--- src/rtl/apb_pkg.sv ---
// Shared types for the APB requester: FSM state encoding, default bus widths
// and the response bundle returned to the command-side initiator.
package apb_pkg;

  localparam int APB_ADDR_W = 32;
  localparam int APB_DATA_W = 32;

  typedef enum logic [1:0] {
    IDLE   = 2'd0,
    SETUP  = 2'd1,
    ACCESS = 2'd2,
    RESP   = 2'd3
  } apb_state_e;

  typedef struct packed {
    logic [APB_DATA_W-1:0] rdata;
    logic                  err;
    logic                  timeout;
  } apb_rsp_t;

endpackage

--- src/rtl/apb_master.sv ---
// APB requester: one command in flight, SETUP/ACCESS sequencing, PSLVERR
// propagation and a saturating wait-state watchdog that forces completion.
module apb_master
  import apb_pkg::*;
#(
  parameter int ADDR_WIDTH     = APB_ADDR_W,
  parameter int DATA_WIDTH     = APB_DATA_W,
  parameter int TIMEOUT_CYCLES = 16
) (
  input  logic                  PCLK,
  input  logic                  PRESETn,
  input  logic                  cmd_valid,
  output logic                  cmd_ready,
  input  logic                  cmd_write,
  input  logic [ADDR_WIDTH-1:0] cmd_addr,
  input  logic [DATA_WIDTH-1:0] cmd_wdata,
  output logic                  rsp_valid,
  input  logic                  rsp_ready,
  output logic [DATA_WIDTH-1:0] rsp_rdata,
  output logic                  rsp_err,
  output logic                  rsp_timeout,
  output logic                  PSEL,
  output logic                  PENABLE,
  output logic                  PWRITE,
  output logic [ADDR_WIDTH-1:0] PADDR,
  output logic [DATA_WIDTH-1:0] PWDATA,
  input  logic [DATA_WIDTH-1:0] PRDATA,
  input  logic                  PREADY,
  input  logic                  PSLVERR
);

  localparam int CNT_W = (TIMEOUT_CYCLES > 0) ? $clog2(TIMEOUT_CYCLES + 1) : 1;
  localparam logic [CNT_W-1:0] CNT_MAX = '1;

  apb_state_e            state_q, state_d;
  logic [ADDR_WIDTH-1:0] paddr_q, paddr_d;
  logic [DATA_WIDTH-1:0] pwdata_q, pwdata_d;
  logic                  pwrite_q, pwrite_d;
  logic [CNT_W-1:0]      wait_q, wait_d, wait_inc;
  apb_rsp_t              rsp_q, rsp_d;
  logic                  accept, timeout_hit;

  assign accept      = cmd_valid && cmd_ready;
  assign wait_inc    = (wait_q == CNT_MAX) ? wait_q : wait_q + CNT_W'(1);
  // wait_inc is the count including the current PREADY-low edge
  assign timeout_hit = (TIMEOUT_CYCLES != 0) && (wait_inc == CNT_W'(TIMEOUT_CYCLES));

  always_ff @(posedge PCLK or negedge PRESETn) begin
    if (!PRESETn) state_q <= IDLE;
    else          state_q <= state_d;
  end

  always_comb begin
    state_d = state_q;
    case (state_q)
      IDLE:    if (accept) state_d = SETUP;
      SETUP:   state_d = ACCESS;
      ACCESS:  if (PREADY || timeout_hit) state_d = RESP;
      RESP:    if (rsp_ready) state_d = IDLE;
      default: state_d = IDLE;
    endcase
  end

  always_comb begin
    cmd_ready = PRESETn && (state_q == IDLE);
    PSEL      = (state_q == SETUP) || (state_q == ACCESS);
    PENABLE   = (state_q == ACCESS);
    rsp_valid = (state_q == RESP);
  end

  always_comb begin
    paddr_d  = paddr_q;
    pwrite_d = pwrite_q;
    pwdata_d = pwdata_q;
    wait_d   = wait_q;
    rsp_d    = rsp_q;
    case (state_q)
      IDLE: if (accept) begin
        paddr_d  = cmd_addr;
        pwrite_d = cmd_write;
        pwdata_d = cmd_write ? cmd_wdata : '0;
      end
      SETUP: wait_d = '0;
      ACCESS: begin
        if (PREADY) begin
          rsp_d.rdata   = pwrite_q ? '0 : APB_DATA_W'(PRDATA);
          rsp_d.err     = PSLVERR;
          rsp_d.timeout = 1'b0;
        end else begin
          wait_d = wait_inc;
          if (timeout_hit) begin
            rsp_d.rdata   = '0;
            rsp_d.err     = 1'b1;
            rsp_d.timeout = 1'b1;
          end
        end
      end
      default: ;
    endcase
  end

  always_ff @(posedge PCLK or negedge PRESETn) begin
    if (!PRESETn) begin
      paddr_q  <= '0;
      pwrite_q <= 1'b0;
      pwdata_q <= '0;
      wait_q   <= '0;
      rsp_q    <= '0;
    end else begin
      paddr_q  <= paddr_d;
      pwrite_q <= pwrite_d;
      pwdata_q <= pwdata_d;
      wait_q   <= wait_d;
      rsp_q    <= rsp_d;
    end
  end

  assign PADDR       = paddr_q;
  assign PWRITE      = pwrite_q;
  assign PWDATA      = pwdata_q;
  assign rsp_rdata   = DATA_WIDTH'(rsp_q.rdata);
  assign rsp_err     = rsp_q.err;
  assign rsp_timeout = rsp_q.timeout;

endmodule

--- config.mk ---
export PLATFORM = asap7
export DESIGN_NAME = apb_master
export DESIGN_NICKNAME = d
export VERILOG_FILES = /design/src/rtl/apb_pkg.sv /design/src/rtl/apb_master.sv
export SDC_FILE = /design/constraint.sdc
export NUM_CORES = 1
export LEC_CHECK = 0
export BUFFER_PORTS_ARGS = -buffer_cell BUFx2_ASAP7_75t_R
export CORE_ASPECT_RATIO = 1.75
export CORE_MARGIN = 1
export CORE_UTILIZATION = 45
export CORNER = TC
export CTS_CLUSTER_DIAMETER = 25
export DETAILED_ROUTE_END_ITERATION = 10
export MAX_ROUTING_LAYER = M5
export PLACE_DENSITY = 0.86
export SLEW_MARGIN = 20
export SYNTH_ARGS = -nofsm -noshare
export SYNTH_HDL_FRONTEND = slang
export SYNTH_SLANG_ARGS = --single-unit
--- constraint.sdc ---
# times in ps, capacitances in fF
create_clock -name PCLK -period 230 [get_ports PCLK]
set_input_delay 0 -clock PCLK [delete_from_list [all_inputs] [get_ports PCLK]]
set_output_delay 0 -clock PCLK [all_outputs]
set_load 0.5 [all_outputs]
--- asap7_excerpts/config.mk ---
# From asap7/config.mk (excerpt)
# A value set with ?= is a default, which the design's own settings replace.
export DONT_USE_CELLS          = *x1p*_ASAP7* *xp*_ASAP7*
export DONT_USE_CELLS          += SDF* ICG*
export IO_PLACER_H             ?= M4
export IO_PLACER_V             ?= M5
export PLACE_DENSITY ?= 0.60
export MIN_ROUTING_LAYER       ?= M2
export MIN_CLK_ROUTING_LAYER   ?= M4
export MAX_ROUTING_LAYER       ?= M7
--- asap7_excerpts/tech.lef ---
# From asap7/lef/asap7_tech_1x_201209.lef (excerpt)
LAYER M1
  TYPE ROUTING ;
  DIRECTION VERTICAL ;
  PITCH 0.036 ;
  WIDTH 0.018 ;
END M1
LAYER M2
  TYPE ROUTING ;
  DIRECTION HORIZONTAL ;
  WIDTH 0.018 ;
  PITCH 0.045 0.036 ;
END M2
LAYER M3
  TYPE ROUTING ;
  DIRECTION VERTICAL ;
  PITCH 0.036 ;
  WIDTH 0.018 ;
END M3
LAYER M4
  TYPE ROUTING ;
  DIRECTION HORIZONTAL ;
  PITCH 0.048 ;
  WIDTH 0.024 ;
END M4
LAYER M5
  TYPE ROUTING ;
  DIRECTION VERTICAL ;
  PITCH 0.048 ;
  WIDTH 0.024 ;
END M5
LAYER M6
  TYPE ROUTING ;
  DIRECTION HORIZONTAL ;
  PITCH 0.064 ;
  WIDTH 0.032 ;
END M6
LAYER M7
  TYPE ROUTING ;
  DIRECTION VERTICAL ;
  PITCH 0.064 ;
  WIDTH 0.032 ;
  TYPE ROUTING ;
  DIRECTION VERTICAL ;
END M7
# From asap7/lef/asap7sc7p5t_28_R_1x_220121a.lef (excerpt)
SITE asap7sc7p5t
  CLASS CORE ;
  SIZE 0.054 BY 0.270 ;
END asap7sc7p5t
--- asap7_excerpts/setRC.tcl ---
# From asap7/setRC.tcl (excerpt)
# Resistance in kohm and capacitance in fF, per um of wire. Final timing uses extracted values instead.
set_layer_rc -layer M2 -resistance 4.62311E-02 -capacitance 1.84542E-01
set_layer_rc -layer M3 -resistance 3.63251E-02 -capacitance 1.53955E-01
set_layer_rc -layer M4 -resistance 2.03083E-02 -capacitance 1.89434E-01
set_layer_rc -layer M5 -resistance 1.93005E-02 -capacitance 1.71593E-01
set_layer_rc -layer M6 -resistance 1.18619E-02 -capacitance 1.76146E-01
set_layer_rc -layer M7 -resistance 1.25311E-02 -capacitance 1.47030E-01
set_wire_rc -signal -resistance 3.23151E-02 -capacitance 1.73323E-01
set_wire_rc -clock -resistance 5.13971E-02 -capacitance 1.44549E-01
--- asap7_excerpts/cells.lib ---
/* Parts of the Liberty data used for synthesis and timing (excerpt, values as in the source).
   Cells: for some kinds of gate, the type with the most instances after synthesis of run 1. Some
   cells of the worst setup path after synthesis of run 1 are included. Some of that path's arcs
   have their delay table, in full. Where several tables fit an arc's edges, the slowest sets its
   delay; tables that set no delay on this path are left out. The other tables are samples, cut to
   their first index points. Units and nominal conditions, the same in each file, are given once.
   Everything else is left out. */
/* asap7/lib/NLDM/asap7sc7p5t_AO_RVT_TT_nldm_211120.lib.gz */
library (asap7sc7p5t_AO_RVT_TT_nldm_211120) {
  delay_model : table_lookup;
  capacitive_load_unit (1,ff);
  leakage_power_unit : "1pW";
  time_unit : "1ps";
  voltage_unit : "1V";
  nom_temperature : 25;
  nom_voltage : 0.7;
  operating_conditions (PVT_0P7V_25C) {
    process : 1;
    temperature : 25;
    voltage : 0.7;
  }
  lu_table_template (delay_template_7x7_x1) {
    variable_1 : input_net_transition;
    variable_2 : total_output_net_capacitance;
  }
  power_lut_template (power_template_7x7_x1) {
    variable_1 : input_transition_time;
    variable_2 : total_output_net_capacitance;
  }
  cell (AO21x1_ASAP7_75t_R) {
    area : 0.08748;
    leakage_power () {
      value : 121.333;
    }
    pin (Y) {
      direction : output;
      function : "(A1 * A2) + (B)";
      internal_power () {
        related_pin : "B";
        when : "(!A1 * !A2)";
        rise_power (power_template_7x7_x1) {
          index_1 ("5, 10");
          index_2 ("0.72, 1.44");
          values ( \
            "0.101072, 0.105126", \
            "0.096912, 0.100737" \
          );
        }
      }
    }
    pin (A1) {
      direction : input;
      capacitance : 0.556025;
    }
    pin (A2) {
      direction : input;
      capacitance : 0.57002;
    }
    pin (B) {
      direction : input;
      capacitance : 0.570737;
    }
  }
  cell (AOI22x1_ASAP7_75t_R) {
    area : 0.1458;
    pin (Y) {
      direction : output;
      function : "(!A1 * !B1) + (!A1 * !B2) + (!A2 * !B1) + (!A2 * !B2)";
      timing () {
        related_pin : "B1";
        timing_sense : negative_unate;
        timing_type : combinational;
        when : "(!A1 * A2 * B2)";
        cell_rise (delay_template_7x7_x1) {
          index_1 ("5, 10, 20, 40, 80, 160, 320");
          index_2 ("0.72, 1.44, 2.88, 5.76, 11.52, 23.04, 46.08");
          values ( \
            "12.5369, 15.367, 20.9742, 32.1341, 54.4161, 98.921, 187.872", \
            "13.9653, 16.807, 22.4304, 33.6163, 55.8895, 100.389, 189.344", \
            "16.6124, 19.5234, 25.144, 36.3666, 58.6701, 103.122, 192.072", \
            "20.7776, 24.1448, 30.409, 41.6455, 64.0026, 108.611, 197.509", \
            "26.5023, 30.847, 38.2892, 51.5829, 74.8938, 119.463, 208.368", \
            "34.5226, 40.1649, 49.9238, 66.4103, 93.8982, 141.114, 230.361", \
            "46.2066, 53.2686, 66.1141, 87.4171, 121.917, 178.42, 273.676" \
          );
        }
      }
    }
    pin (A1) {
      direction : input;
      capacitance : 1.07125;
    }
    pin (A2) {
      direction : input;
      capacitance : 1.20547;
    }
    pin (B1) {
      direction : input;
      capacitance : 0.977455;
    }
    pin (B2) {
      direction : input;
      capacitance : 1.12135;
    }
  }
}
/* asap7/lib/NLDM/asap7sc7p5t_INVBUF_RVT_TT_nldm_220122.lib.gz */
library (asap7sc7p5t_INVBUF_RVT_TT_nldm_211120) {
  cell (BUFx2_ASAP7_75t_R) {
    area : 0.0729;
    leakage_power () {
      value : 136.426;
    }
    pin (Y) {
      direction : output;
      function : "A";
    }
    pin (A) {
      direction : input;
      capacitance : 0.534279;
    }
  }
  cell (INVx1_ASAP7_75t_R) {
    area : 0.04374;
    leakage_power () {
      value : 51.1588;
    }
    pin (Y) {
      direction : output;
      function : "!A";
    }
    pin (A) {
      direction : input;
      capacitance : 0.619928;
    }
  }
}
/* asap7/lib/NLDM/asap7sc7p5t_SEQ_RVT_TT_nldm_220123.lib */
library (asap7sc7p5t_SEQ_RVT_TT_nldm_220123) {
  lu_table_template (delay_template_7x7) {
    variable_1 : input_net_transition;
    variable_2 : total_output_net_capacitance;
  }
  power_lut_template (passive_power_template_7x1) {
    variable_1 : input_transition_time;
  }
  cell (DFFASRHQNx1_ASAP7_75t_R) {
    area : 0.37908;
    leakage_power () {
      value : 288.555;
    }
    pin (QN) {
      direction : output;
      function : "IQN";
      timing () {
        related_pin : "CLK";
        timing_sense : non_unate;
        timing_type : rising_edge;
        cell_fall (delay_template_7x7) {
          index_1 ("5, 10, 20, 40, 80, 160, 320");
          index_2 ("0.72, 1.44, 2.88, 5.76, 11.52, 23.04, 46.08");
          values ( \
            "52.3163, 58.133, 67.2161, 80.6453, 102.26, 141.037, 216.121", \
            "54.0278, 59.8579, 68.9454, 82.3745, 103.994, 142.767, 217.848", \
            "57.3852, 63.2169, 72.3062, 85.7377, 107.359, 146.133, 221.215", \
            "63.0432, 68.8819, 77.9739, 91.4094, 113.046, 151.79, 226.828", \
            "71.2421, 77.1001, 86.1947, 99.6339, 121.274, 160.028, 235.072", \
            "82.509, 88.3227, 97.4044, 110.844, 132.466, 171.227, 246.26", \
            "97.6352, 103.419, 112.47, 125.896, 147.549, 186.348, 261.403" \
          );
        }
      }
    }
    pin (CLK) {
      direction : input;
      capacitance : 0.462899;
      internal_power () {
        when : "(!D * !RESETN * !SETN * !QN)";
        rise_power (passive_power_template_7x1) {
          index_1 ("5, 10");
          values ( \
            "0.267014, 0.264108" \
          );
        }
      }
    }
    pin (D) {
      direction : input;
      capacitance : 0.561679;
    }
    pin (RESETN) {
      direction : input;
      capacitance : 0.73979;
    }
    pin (SETN) {
      direction : input;
      capacitance : 1.07945;
    }
    ff (IQN,IQNN) {
      clear : "!SETN";
      clocked_on : "CLK";
      next_state : "!D";
      preset : "!RESETN";
    }
  }
}
/* asap7/lib/NLDM/asap7sc7p5t_SIMPLE_RVT_TT_nldm_211120.lib.gz */
library (asap7sc7p5t_SIMPLE_RVT_TT_nldm_211120) {
  lu_table_template (delay_template_7x7_x1) {
    variable_1 : input_net_transition;
    variable_2 : total_output_net_capacitance;
  }
  cell (OR4x2_ASAP7_75t_R) {
    area : 0.11664;
    pin (Y) {
      direction : output;
      function : "(A) + (B) + (C) + (D)";
      timing () {
        related_pin : "D";
        timing_sense : positive_unate;
        timing_type : combinational;
        cell_fall (delay_template_7x7_x1) {
          index_1 ("5, 10, 20, 40, 80, 160, 320");
          index_2 ("1.44, 2.88, 5.76, 11.52, 23.04, 46.08, 92.16");
          values ( \
            "45.4296, 50.1401, 57.5439, 69.523, 90.2096, 128.554, 203.711", \
            "46.4845, 51.2015, 58.6112, 70.5957, 91.2721, 129.644, 204.758", \
            "48.3462, 53.0483, 60.4721, 72.4576, 93.1224, 131.505, 206.642", \
            "51.7087, 56.423, 63.8221, 75.8434, 96.5163, 134.886, 210.027", \
            "57.3003, 62.1038, 69.6292, 81.6375, 102.422, 140.747, 215.881", \
            "65.2709, 70.2597, 78.069, 90.4628, 111.522, 150.211, 225.392", \
            "78.0544, 83.3712, 91.613, 104.494, 126.104, 165.046, 240.467" \
          );
        }
      }
    }
    pin (A) {
      direction : input;
      capacitance : 0.594252;
    }
    pin (B) {
      direction : input;
      capacitance : 0.551577;
    }
    pin (C) {
      direction : input;
      capacitance : 0.548324;
    }
    pin (D) {
      direction : input;
      capacitance : 0.565738;
    }
  }
}
# --- Word-level counts from Yosys, hierarchy flattened ---
# Cells that the tools add are included.
word_totals:
  reg_bits: 106
  input_bits: 103
  word_cells: 40
  output_inout_bits: 103
classes:
  n_addsub: 1
  n_mux: 11
  reduce_logical: 11
  eq_ne: 9
ops:
  columns: ["cell", "count"]
  rows:
  - ["34-bit 2-to-1 mux", 2]
  - ["32-bit 2-to-1 mux", 2]
  - ["5-bit == test, second input constant", 2]
  - ["5-bit 2-to-1 mux", 2]
  - ["5-bit case mux with 2 select lines", 1]
  - ["2-bit case mux with 4 select lines", 1]
  - ["2-bit 2-to-1 mux", 3]
  - ["2-bit AND reduction", 3]
  - ["5-bit by 1-bit adder with 5-bit output, second input constant", 1]
  - ["2-bit == test, second input constant", 2]
  - ["2-bit by 1-bit != test with 1-bit output, second input constant", 2]
  - ["2-bit != test, second input constant", 2]
  - ["2-bit nonzero test", 2]
  - ["3-bit AND reduction", 1]
  - ["2-bit by 1-bit == test with 1-bit output, second input constant", 1]
  - ["1-bit logical AND", 2]
  - ["2-bit logical NOT", 1]
  - ["1-bit logical OR", 2]

# --- Logic depth before layout (Yosys ltp) ---
# Gate-level depths: netlist of run 1.
logic_depth:
  depth_word: 6
  depth_mapped: 6
  mapped_depth_nobuf: 3

# --- Worst setup path after synthesis of run 1 ---
# No wires, ideal clock.
synth_path:
  path_type: "reg-to-reg"
  from: "register wait_q[3]"
  to: "register rsp_q, in the netlist rsp_timeout"
  t_arrival_ps: 221.0
  n_path_buf: 1
  period_less_slack_ps: 248.3
  required_ps: 202.7
  stages_incl_launch_ff: 5
  slack_ps: -18.3
  setup_time_ps: 27.3
  cell_sequence: "DFFASRHQNx1 -> OR4x2 -> BUFx6f -> OR4x1 -> AOI22x1"
synth_via:
  elab_chain_len: 5
  word_cells_on_any_way: 6
  cone_classes: "1 x add/sub; 2 x eq/ne; 1 x mux; 2 x reduce/logical"
synth_rtl:
  columns: ["item", "line", "text"]
  rows:
  - ["start: declaration", "apb_master.sv:39", "logic [CNT_W-1:0] wait_q, wait_d, wait_inc;"]
  - ["start signal: assignment", "apb_master.sv:113", "wait_q <= wait_d;"]
  - ["5-bit by 1-bit adder with 5-bit output or 5-bit == test (tied branches)", "apb_master.sv:44", "assign wait_inc = (wait_q == CNT_MAX) ? wait_q : wait_q + CNT_W'(1);"]
  - ["5-bit 2-to-1 mux (*)", "apb_master.sv:44", null]
  - ["5-bit == test (*)", "apb_master.sv:46", "assign timeout_hit = (TIMEOUT_CYCLES != 0) && (wait_inc == CNT_W'(TIMEOUT_CYCLES));"]
  - ["2-bit nonzero test (no source line) (*)", null, null]
  - ["2-bit AND reduction (no source line) (*)", null, null]
  - ["end signal: assignment", "apb_master.sv:114", "rsp_q <= rsp_d;"]
  - ["end: declaration", "apb_master.sv:40", "apb_rsp_t rsp_q, rsp_d;"]
# Mark *: on every way between the ends. The rest lies on a longest branch, timed or not.
# A chain may end at the register's enable or synchronous reset.

# --- Final worst setup path of run 1 ---
layout_path:
  from: "register state_q[0]"
  to: "register pwdata_q[0] (netlist: PWDATA[0])"
layout_via:
  elab_chain_len: 4
layout_rtl:
  columns: ["item", "line", "text"]
  rows:
  - ["start: declaration", "apb_master.sv:35", "apb_state_e state_q, state_d;"]
  - ["start signal: assignment", "apb_master.sv:50", "else state_q <= state_d;"]
  - ["2-bit logical NOT (*)", "apb_master.sv:65, apb_master.sv:77", null]
  - ["1-bit logical AND", "apb_master.sv:65", "cmd_ready = PRESETn && (state_q == IDLE);"]
  - ["1-bit logical AND", "apb_master.sv:43", "assign accept = cmd_valid && cmd_ready;"]
  - ["2-bit AND reduction (no source line) (*)", null, null]
  - ["end signal: assignment", "apb_master.sv:112", "pwdata_q <= pwdata_d;"]
  - ["end: declaration", "apb_master.sv:37", "logic [DATA_WIDTH-1:0] pwdata_q, pwdata_d;"]
# Marks and branches as above.

# --- The excerpt's cells in the synthesized netlist of run 1 ---
synth_cell_usage:
  columns: ["lib_cell", "count", "area_um2"]
  rows:
  - ["INVx1", 107, 4.680]
  - ["DFFASRHQNx1", 106, 40.182]
  - ["AO21x1", 66, 5.774]
  - ["BUFx2", 40, 2.916]
  - ["AOI22x1", 1, 0.146]
  - ["OR4x2", 1, 0.117]
  - ["types not in the excerpt (22)", 241, 24.349]
  - ["total", 562, 78.163]

# --- Cell delays on the worst setup path before layout of run 1 ---
# No wires, ideal clock.
synth_path_start:
  path_type: "reg-to-reg"
  launch_clk_at_ps: 0.0
synth_path_arcs:
  columns: ["lib_cell", "arc", "edge_in_out", "input_slew_ps", "load_fF", "cell_delay_ps"]
  rows:
  - ["DFFASRHQNx1", "CLK -> QN", "rise -> fall", 0.0, 4.27, 72.0]
  - ["OR4x2", "D -> Y", "fall -> fall", 47.0, 6.70, 66.8]
  - ["BUFx6f", "A -> Y", "fall -> fall", 35.8, 5.22, 27.9]
  - ["OR4x1", "D -> Y", "fall -> fall", 11.5, 0.98, 39.4]
  - ["AOI22x1", "B1 -> Y", "fall -> rise", 15.9, 0.56, 14.9]
synth_capture:
  t_arrival_ps: 221.0
  required_ps: 202.7
  slack_ps: -18.3

==> results of run 1 <==
==> registers in the layout, indices dropped and copies added (netlist names) <==
name,flops
PADDR,32
PWDATA,32
PWRITE,1
rsp_err,1
rsp_rdata,32
rsp_timeout,1
state_q,2
wait_q,5
==> what timing repair did <==
item | in CTS | in global routing
setup buffers | 22 | 9
hold buffers | 205 | 62
gates resized for setup | 27 | 43
gates cloned | 6 | 9
setup endpoints to repair | 3 | 108
hold endpoints to repair | 208 | 61
pin swaps | 3 | 38
==> kinds of logic (layout without fill, tap and decap cells) <==
logic type             Yosys count  in the layout
buffers and inverters          158            663
AND/OR/NAND/NOR                154            154
AO/OA/AOI/OAI                  143            143
flip-flops                     106            106
other                            1            106
==> critical path, cell delays in order (launching register included) <==
cell and delay (ps):
DFFASRHQNx1 71, BUFx3 26, AND4x2 49, BUFx6f 25
BUFx12f 17, AND3x1 27, AO21x1 19
==> worst min path at each step <==
stage	startpoint	endpoint	slack (ps)	cells after the start
floorplan	PRESETn	PADDR[0]	-21	0
global placement	rsp_ready	state_q[1]	30	3
detailed placement	rsp_ready	state_q[1]	30	3
CTS	cmd_wdata[7]	PWDATA[7]	-9	5
global route	cmd_addr[3]	PADDR[3]	1	5
finish	PRESETn	rsp_rdata[15]	-1	4
==> where the power goes <==
part | leakage, nW | total (mW) | switching (mW) | internal, mW
Sequential | 17.9 | 1.00 | 0.0950 | 0.907
Clock | 2.51 | 0.333 | 0.184 | 0.149
Combinational | 82.9 | 1.67 | 0.741 | 0.930
==> layout make-up <==
cell class	count	area [um2]	share of cell area, %
clock buffer	14	1.78	1.39
clock inverter	2	0.175	0.136
inverter	107	4.72	3.68
multi-input combinational	297	30.0	23.3
sequential	106	40.2	31.3
tap	128	3.73	2.91
tie	106	4.64	3.61
timing repair buffer	540	43.2	33.6
==> per-stage QoR <==
stage / TNS (ps) / utilization [%] / instance area (um2) / hold WS, ps
after floorplan: -104 / - / 82.8 / -21.2
after detailed placement: 0 / 58.6 / 101 / 30.0
final: -897 / 74.8 / 128 / -1.29
after CTS: -58.1 / 70.4 / 121 / -9.46
after global placement: 0 / 58.6 / 101 / 29.6
after global routing: -1414 / 74.8 / 128 / 1.11
==> cell usage after synthesis <==
| cell type | instances |
|---|---|
| OR3x1 | 33 |
| OR4x2 | 1 |
| TIEHIx1 | 1 |
| OA211x2 | 35 |
| BUFx6f | 3 |
| INVx1 | 107 |
| AO32x1 | 1 |
| AND3x4 | 1 |
| OR4x1 | 2 |
| AOI21x1 | 1 |
| AOI211x1 | 1 |
| BUFx3 | 8 |
| OAI21x1 | 1 |
| AND3x1 | 33 |
| AND4x1 | 2 |
| AO21x1 | 66 |
| OR5x1 | 3 |
| OA22x2 | 1 |
| OA21x2 | 36 |
| AOI22x1 | 1 |
| NAND2x1 | 3 |
| OR2x2 | 1 |
| AND2x2 | 35 |
| AND5x1 | 35 |
| BUFx2 | 40 |
| DFFASRHQNx1 | 106 |
| NOR2x1 | 4 |
| NOR3x1 | 1 |
==> metal layers <==
layer  vias up  track usage (%)
M6           0                -
M3         802             29.1
M7           -                -
M4         196             3.10
M2        4382             24.2
M1        3009                -
M5           0             5.60
==> cell usage in the layout, fill, tap and decap left out, drive strengths merged <==
cell / n
OR4: 3
OR3: 33
AND3: 34
BUF: 554
AOI211: 1
NOR2: 4
OR5: 3
OAI21: 1
NAND2: 3
INV: 109
AO32: 1
AOI21: 1
OA211: 35
AOI22: 1
DFFASRHQN: 106
AO21: 66
TIEHI: 106
AND5: 35
OA22: 1
OA21: 36
AND4: 2
NOR3: 1
AND2: 35
OR2: 1
==> metrics.txt, run 1 <==
status=finished with violations; failing checks=negative hold slack, negative setup slack; placed cell count=978; Req. time, crit path=282 ps; ranking of synthesized cells by area=DFFASRHQNx1 (51%), AO21x1 (7.4%), INVx1 (6.0%), AND5x1 (5.2%), OA211x2 (5.2%); RR Endpoint=PWDATA[0]; Final ANT Viol Nets=0; final RePlAce weighted congestion=0.597; Routed WL=2720 um; ratio of final minimum period to clock period=109%; DP HPWL=1420 um; fillers=667; post-place setup slack=7.31 ps; Synth Warn #=1; initial drt markers=240; area share of fa/ha/maj cells after synthesis=0%; vias in the first global route=7572; CTS tree=built; R2R setup slack=-21 ps; M4 wire length=285 um; compound-cell area share of the yosys netlist=18.4%; Finished Layout Cells=1300; RSZ-0062 raised after global routing=true; detail-routed via count per cell=6.45; Mapped Area=78.2 um2; R2R depth=6; Least-Margin Pin Slew=155 ps; Area Overhead vs Synth=64.3%; Max Cap Viol=0; Vias=8389; CTS HTree Levels=3; CP Class=flop to flop; Skew-Pair Late Insertion Delay=68 ps; syn_area_per_cell=0.139 um2; gr usage total=16.7%; diode count=0; sequential share of the synthesized area=51.4%; Rel. slew slack=51.5%; synthesized instance count=562; crit path capture=PWDATA[0]; num ports=206; largest family of logic cells by synthesized area=simple AND/OR/NAND/NOR gates; CP Launch Point=state_q[0]; clock root buffer=BUFx4; port bufs=205; Die X=12.0 um; row cnt=64; largest net degree at the start of global routing=52; crit start category=flop; final setup violation count=96; WL M3=1510 um; top sig layer=M5; share of cells above drive strength 1=57.3%; Worst Path Max Fanout=7; Period minus WS final=251 ps; setup slack after layout=-20.9 ps; M2 wire length=724 um; top cell type's share of synthesized area=51.4%; die area=232 um2; Cell Pwr Density=23400 nW/um2; first-pass GRT wire length=3770 um; hold slack=-1.29 ps; Hold/Removal Path Class=primary input to asynchronous set/reset pin; CP endpoint kind=flop; Sink Count=106; Leak=103 nW; Clock Skews=4.31 ps; Nets=1270; maximum vdd ir drop=10100 uV; drt pass-1 iters=4; drt drc=0; Arrival @ worst endpoint=303 ps; library cells used by synthesis=28; CORE AREA=172 um2; register bit total from synthesis=106; Num CTS Buffers=9; Starting Density=45.5%; fmax=3990 MHz; area leader, netlist=DFFASRHQNx1; clock tree buffer depth=2; Die H=19.4 um; Final Max Tran Viols=0; grt total ovfl=0; simple-gate portion of the synthesized area=19.0%; final total power=3.01 mW; WL/cell=2.10 um; R2R Path Start=state_q[0]; Clock Pin Slew Worst Setup and Hold Paths=31 ps; XOR/XNOR share of the synthesized area=0%; final hold vios=1
(Power assumes the default switching activity.)
==> run 2: changes to the inputs <==
--- a/config.mk
+++ b/config.mk
@@ -6,14 +6,16 @@
 export NUM_CORES = 1
 export LEC_CHECK = 0
 export BUFFER_PORTS_ARGS = -buffer_cell BUFx2_ASAP7_75t_R
+export CELL_PAD_IN_SITES_DETAIL_PLACEMENT = 0
+export CELL_PAD_IN_SITES_GLOBAL_PLACEMENT = 2
 export CORE_ASPECT_RATIO = 1.75
 export CORE_MARGIN = 1
-export CORE_UTILIZATION = 45
+export CORE_UTILIZATION = 29
 export CORNER = TC
 export CTS_CLUSTER_DIAMETER = 25
 export DETAILED_ROUTE_END_ITERATION = 10
 export MAX_ROUTING_LAYER = M5
-export PLACE_DENSITY = 0.86
+export PLACE_DENSITY = 0.87
 export SLEW_MARGIN = 20
 export SYNTH_ARGS = -nofsm -noshare
 export SYNTH_HDL_FRONTEND = slang
==> metrics.txt, run 2 (same netlist as run 1, synthesis figures left out) <==
gr usage total=11.1% (was 16.7%); diode count=0 (unchanged); Final Core Density=45.6% (was 74.8%); combinational share of power=53.7% (was 55.6%); maximum vdd ir drop=7100 uV (was 10100 uV); Switch Pwr=0.986 mW (was 1.02 mW); RSZ-0062 raised after global routing=true (unchanged); Req. time, crit path=271 ps (was 282 ps); register area=40.2 um2 (unchanged); drt pass-1 iters=4 (unchanged); CP Class=flop to flop (unchanged); clock network power share=12.7% (was 11.1%); Die X=14.4 um (was 12.0 um); crit-path max cell delay=65 ps (was 71 ps); Leak=95.0 nW (was 103 nW); cells along the critical path=BUFx3 > AND4x2 > BUFx12f > AND3x1 > AO21x1 (was BUFx3 > AND4x2 > BUFx6f > BUFx12f > AND3x1 > AO21x1); DP HPWL=1540 um (was 1420 um); CORE AREA=267 um2 (was 172 um2); CTS tree=built (unchanged); Final Max Tran Viols=0 (unchanged); switching portion of total power=33.3% (was 33.9%); vias in the first global route=7216 (was 7572); area occupied by multi-input gates=29.5 um2 (was 30.0 um2); Nets=1168 (was 1270); fillers=1363 (was 667); final RePlAce weighted congestion=0.587 (was 0.597); first-pass GRT wire length=3650 um (was 3770 um); critical path's slowest cell=DFFASRHQNx1 (unchanged); grt total ovfl=0 (unchanged); Die H=23.7 um (was 19.4 um); Area Overhead vs Synth=55.8% (was 64.3%); row cnt=80 (was 64); final hold vios=0 (was 1); Num CTS Buffers=9 (unchanged); detail-routed via count per cell=6.04 (was 6.45); setup slack after layout=-8.24 ps (was -20.9 ps); Skew-Pair Late Insertion Delay=58 ps (was 68 ps); Cell Pwr Density=24300 nW/um2 (was 23400 nW/um2); largest net degree at the start of global routing=66 (was 52); commonest non-fill, non-tap cell in the layout=BUFx2 (unchanged); CTS HTree Levels=3 (unchanged); commonest non-fill, non-tap cells in the layout=BUFx2 (373), DFFASRHQNx1 (106), TIEHIx1 (106), INVx1 (105), AO21x1 (66) (was BUFx2 (470), DFFASRHQNx1 (106), TIEHIx1 (106), INVx1 (105), AO21x1 (66)); Finished Layout Cells=1230 (was 1300); Arrival @ worst endpoint=279 ps (was 303 ps); Seq pwr share=33.5% (was 33.3%); die area=342 um2 (was 232 um2); failing checks=negative setup slack (was negative hold slack, negative setup slack); status=finished with violations (unchanged); Sink Count=106 (unchanged); Worst Path Max Fanout=20 (was 7); Vias=7433 (was 8389); drt drc=0 (unchanged); initial drt markers=150 (was 240); Clock Skews=3.88 ps (was 4.31 ps); clock root buffer=BUFx8 (was BUFx4); Clock Pin Slew Worst Setup and Hold Paths=21 ps (was 31 ps); final setup violation count=65 (was 96); Hold/Removal Path Class=primary input to flop (was primary input to asynchronous set/reset pin); crit start category=flop (unchanged); share of cells above drive strength 1=53.2% (was 57.3%); ratio of final minimum period to clock period=104% (was 109%); Final ANT Viol Nets=0 (unchanged); Rel. slew slack=45.3% (was 51.5%); num ports=206 (unchanged); internal power=1.97 mW (was 1.99 mW); clock tree buffer depth=2 (unchanged); fmax=4200 MHz (was 3990 MHz); Routed WL=2370 um (was 2720 um); WL/cell=1.93 um (was 2.10 um); port bufs=205 (unchanged); Starting Density=29.3% (was 45.5%); Max Cap Viol=0 (unchanged); placed cell count=1017 (was 978); Period minus WS final=238 ps (was 251 ps); CP endpoint kind=flop (unchanged); Least-Margin Pin Slew=175 ps (was 155 ps)
==> run 2: layout make-up <==
type / instances / area share, %
clock buffer: 10 / 1.46
clock inverter: 6 / 0.646
tie: 106 / 3.81
timing repair buffer: 438 / 29.2
inverter: 107 / 3.89
multi-input combinational: 297 / 24.2
tap: 160 / 3.83
sequential: 106 / 33.0
==> run 2: worst paths after layout <==
| kind | startpoint | endpoint | slack (ps) | cells past startpoint |
|---|---|---|---|---|
| worst max-delay path | state_q[1] | PWDATA[9] | -8 | 5 |
| worst min-delay path | cmd_wdata[7] | PWDATA[7] | 5 | 5 |
| worst max register to register | state_q[1] | PWDATA[9] | -8 | 5 |
| worst min register to register | rsp_timeout | rsp_timeout | 60 | 1 |
| max in group asynchronous | PRESETn | PWDATA[20] | 123 | 7 |
| min in group asynchronous | PRESETn | PADDR[7] | 9 | 6 |
==> run 2: timing repair <==
action                                  in CTS  in global routing
endpoints found under the setup margin      27                102
gates resized for setup                     36                 17
cloned                                       7                  2
hold endpoints to repair                   206                  0
pin swaps                                   25                  7
setup buffers                               18                  1
hold buffers                               171                  0
==> run 2: stage by stage <==
stage	area (um2)	hold WS, ps	TNS (ps)	setup WS [ps]	total power, mW
floorplan	82.8	-21.2	-104	-12.6	1.90
detailed placement	102	-5.41	-4.20	-3.02	2.39
CTS	121	1.19	-375	-7.63	2.95
finish	122	4.51	-325	-8.24	2.96
global placement	102	-5.65	0	1.03	2.38
global route	122	1.19	-931	-16.9	3.08
==> run 2: power groups by stage <==
stage               combinational, mW  sequential, mW  clock (mW)
floorplan                       0.885            1.01           0
global placement                 1.38            1.01           0
detailed placement               1.38            1.01           0
CTS                              1.58           0.993       0.383
global route                     1.67            1.01       0.401
finish                           1.59           0.992       0.376
==> run 2: metal layers <==
metal | GRT usage (%) | vias up | wire length (um)
M4 | 2.23 | 120 | 190
M5 | 3.90 | 0 | 124
M1 | - | 2805 | -
M6 | - | 0 | 0
M3 | 19.3 | 485 | 1280
M2 | 16.0 | 4023 | 774
M7 | - | - | 0
==> run 2: critical path, delay by kind of cell (launching register included) <==
kind	cells	cell delay (ps)
compound gates	1	17
buf+inv	2	50
flops	1	65
simple gates	2	77
==> run 3: changes to the inputs <==
--- a/config.mk
+++ b/config.mk
@@ -5,7 +5,7 @@
 export SDC_FILE = /design/constraint.sdc
 export NUM_CORES = 1
 export LEC_CHECK = 0
-export BUFFER_PORTS_ARGS = -buffer_cell BUFx2_ASAP7_75t_R
+export BUFFER_PORTS_ARGS = -buffer_cell BUFx3_ASAP7_75t_R
 export CELL_PAD_IN_SITES_DETAIL_PLACEMENT = 0
 export CELL_PAD_IN_SITES_GLOBAL_PLACEMENT = 2
 export CORE_ASPECT_RATIO = 1.75
==> metrics.txt, run 3 (same netlist as run 1, synthesis figures left out) <==
status=finished with violations (unchanged); failing checks=negative setup slack (unchanged); largest net degree at the start of global routing=79 (was 66); Clock Pin Slew Worst Setup and Hold Paths=20 ps (was 21 ps); maximum vdd ir drop=6820 uV (was 7100 uV); gr usage total=10.8% (was 11.1%); final hold vios=0 (unchanged); CTS tree=built (unchanged); Cell Pwr Density=24600 nW/um2 (was 24300 nW/um2); commonest non-fill, non-tap cells in the layout=BUFx3 (233), BUFx2 (170), DFFASRHQNx1 (106), TIEHIx1 (106), INVx1 (105) (was BUFx2 (373), DFFASRHQNx1 (106), TIEHIx1 (106), INVx1 (105), AO21x1 (66)); final RePlAce weighted congestion=0.577 (was 0.587); R2R depth=5 (unchanged); first-pass GRT wire length=3620 um (was 3650 um); row cnt=80 (unchanged); Starting Density=29.3% (unchanged); Nets=1154 (was 1168); Final Max Tran Viols=0 (unchanged); share of cells above drive strength 1=52.6% (was 53.2%); num ports=206 (unchanged); combinational share of power=54.7% (was 53.7%); clock tree buffer depth=2 (unchanged); internal power=2.05 mW (was 1.97 mW); Leak=98.0 nW (was 95.0 nW); initial drt markers=198 (was 150); Rel. slew slack=50.7% (was 45.3%); commonest non-fill, non-tap cell in the layout=BUFx3 (was BUFx2); Hold/Removal Path Class=primary input to asynchronous set/reset pin (was primary input to flop); Clock Skews=3.37 ps (was 3.88 ps); Final Core Density=45.9% (was 45.6%); Die H=23.7 um (unchanged); register area=40.2 um2 (unchanged); WL/cell=1.89 um (was 1.93 um); drt pass-1 iters=4 (unchanged); CORE AREA=267 um2 (unchanged); Sink Count=106 (unchanged); CTS HTree Levels=3 (unchanged); Finished Layout Cells=1216 (was 1230); grt total ovfl=0 (unchanged); port bufs=205 (unchanged); Seq pwr share=32.9% (was 33.5%); final setup violation count=63 (was 65); clock root buffer=BUFx8 (unchanged); switching portion of total power=31.9% (was 33.3%); CP endpoint kind=flop (unchanged); DP HPWL=1520 um (was 1540 um); Finished Cell Area=122 um2 (about the same); area occupied by multi-input gates=29.5 um2 (unchanged); Max Cap Viol=0 (unchanged); drt drc=0 (unchanged); setup slack after layout=-9.72 ps (was -8.24 ps); Switch Pwr=0.963 mW (was 0.986 mW); Routed WL=2300 um (was 2370 um); CP Class=flop to flop (unchanged); Skew-Pair Late Insertion Delay=57 ps (was 58 ps); Worst Path Max Fanout=19 (was 20); Num CTS Buffers=9 (unchanged); Final ANT Viol Nets=0 (unchanged); detail-routed via count per cell=6.03 (was 6.04); Req. time, crit path=270 ps (was 271 ps); M4 wire length=179 um (was 190 um); placed cell count=1016 (was 1017); fmax=4170 MHz (was 4200 MHz); Period minus WS final=240 ps (was 238 ps); Vias=7327 (was 7433); Die X=14.4 um (unchanged); R2R Path Start=state_q[1] (unchanged); WL M3=1240 um (was 1280 um); R2R setup slack=-10 ps (was -8 ps); clock network power share=12.4% (was 12.7%); vias in the first global route=7166 (was 7216); DP Area=105 um2 (was 102 um2); Least-Margin Pin Slew=158 ps (was 175 ps); RSZ-0062 raised after global routing=true (unchanged); Arrival @ worst endpoint=280 ps (was 279 ps); crit start category=flop (unchanged); diode count=0 (unchanged); RR Endpoint=PWDATA[3] (was PWDATA[9]); M2 wire length=753 um (was 774 um); die area=342 um2 (unchanged); fillers=1314 (was 1363); Area Overhead vs Synth=56.7% (was 55.8%); ratio of final minimum period to clock period=104% (about the same)
[run 3: cell count changes in the layout (fill, tap and decap cells not counted), sizes merged]
cell     before  now
INV         112  110
BUF         448  437
CKINVDC       1    0
[run 3: how the worst max path moves through the flow]
stage               startpoint          end  slack, ps  depth (start not counted)
floorplan            wait_q[3]  rsp_timeout        -13                          4
global placement    state_q[1]    PWDATA[5]         -7                          4
detailed placement  state_q[1]    PADDR[30]        -13                          4
CTS                 state_q[1]   PWDATA[26]         -9                          5
global route        state_q[1]    PWDATA[4]        -19                          5
finish              state_q[1]    PWDATA[3]        -10                          5
[run 3: power groups by stage]
stage	combinational (mW)	sequential, mW	clock (mW)
floorplan	0.885	1.01	0
global placement	1.48	1.01	0
detailed placement	1.49	1.02	0
CTS	1.65	0.994	0.381
global route	1.73	1.01	0.398
finish	1.65	0.993	0.374
[run 3: cell type report]
cell class	instances	share of cell area, %
clock buffer	13	1.71
clock inverter	3	0.214
inverter	107	3.87
multi-input combinational	297	24.0
sequential	106	32.8
tap	160	3.81
tie	106	3.79
timing repair buffer	424	29.8
[run 3: worst max-delay path, cell delays in order, from the launching register on]
cell,delay (ps)
DFFASRHQNx1,65
BUFx3,28
AND4x2,46
BUFx4f,36
AND3x1,29
AO21x1,17
[run 3: what timing repair did]
item                                    CTS  global route
endpoints found under the hold margin   205             0
resized for setup                        23            11
hold buffers                            168             0
pin swaps                                 0             1
cloned                                    3             1
endpoints found under the setup margin   94            82
setup buffers                            13             1
[run 3: through the flow]
| step | hold WS [ps] | TNS (ps) | power [mW] | setup WS, ps |
|---|---|---|---|---|
| 4_1_cts | 1.57 | -297 | 3.03 | -9.08 |
| 5_1_grt | 1.27 | -965 | 3.14 | -19.3 |
| 3_5_place_dp | 27.8 | -581 | 2.50 | -12.7 |
| 6_report | 1.12 | -390 | 3.02 | -9.72 |
| 2_1_floorplan | -21.2 | -104 | 1.90 | -12.6 |
| 3_3_place_gp | 28.7 | -219 | 2.49 | -7.12 |
[run 3: layer usage]
| metal | part of all wire, % | GRT usage (%) | vias up |
|---|---|---|---|
| M1 | - | - | 2777 |
| M2 | 33 | 15.4 | 3986 |
| M3 | 54 | 18.7 | 448 |
| M4 | 7.8 | 2.65 | 116 |
| M5 | 5.3 | 3.46 | 0 |
| M6 | 0 | - | 0 |
| M7 | 0 | - | - |
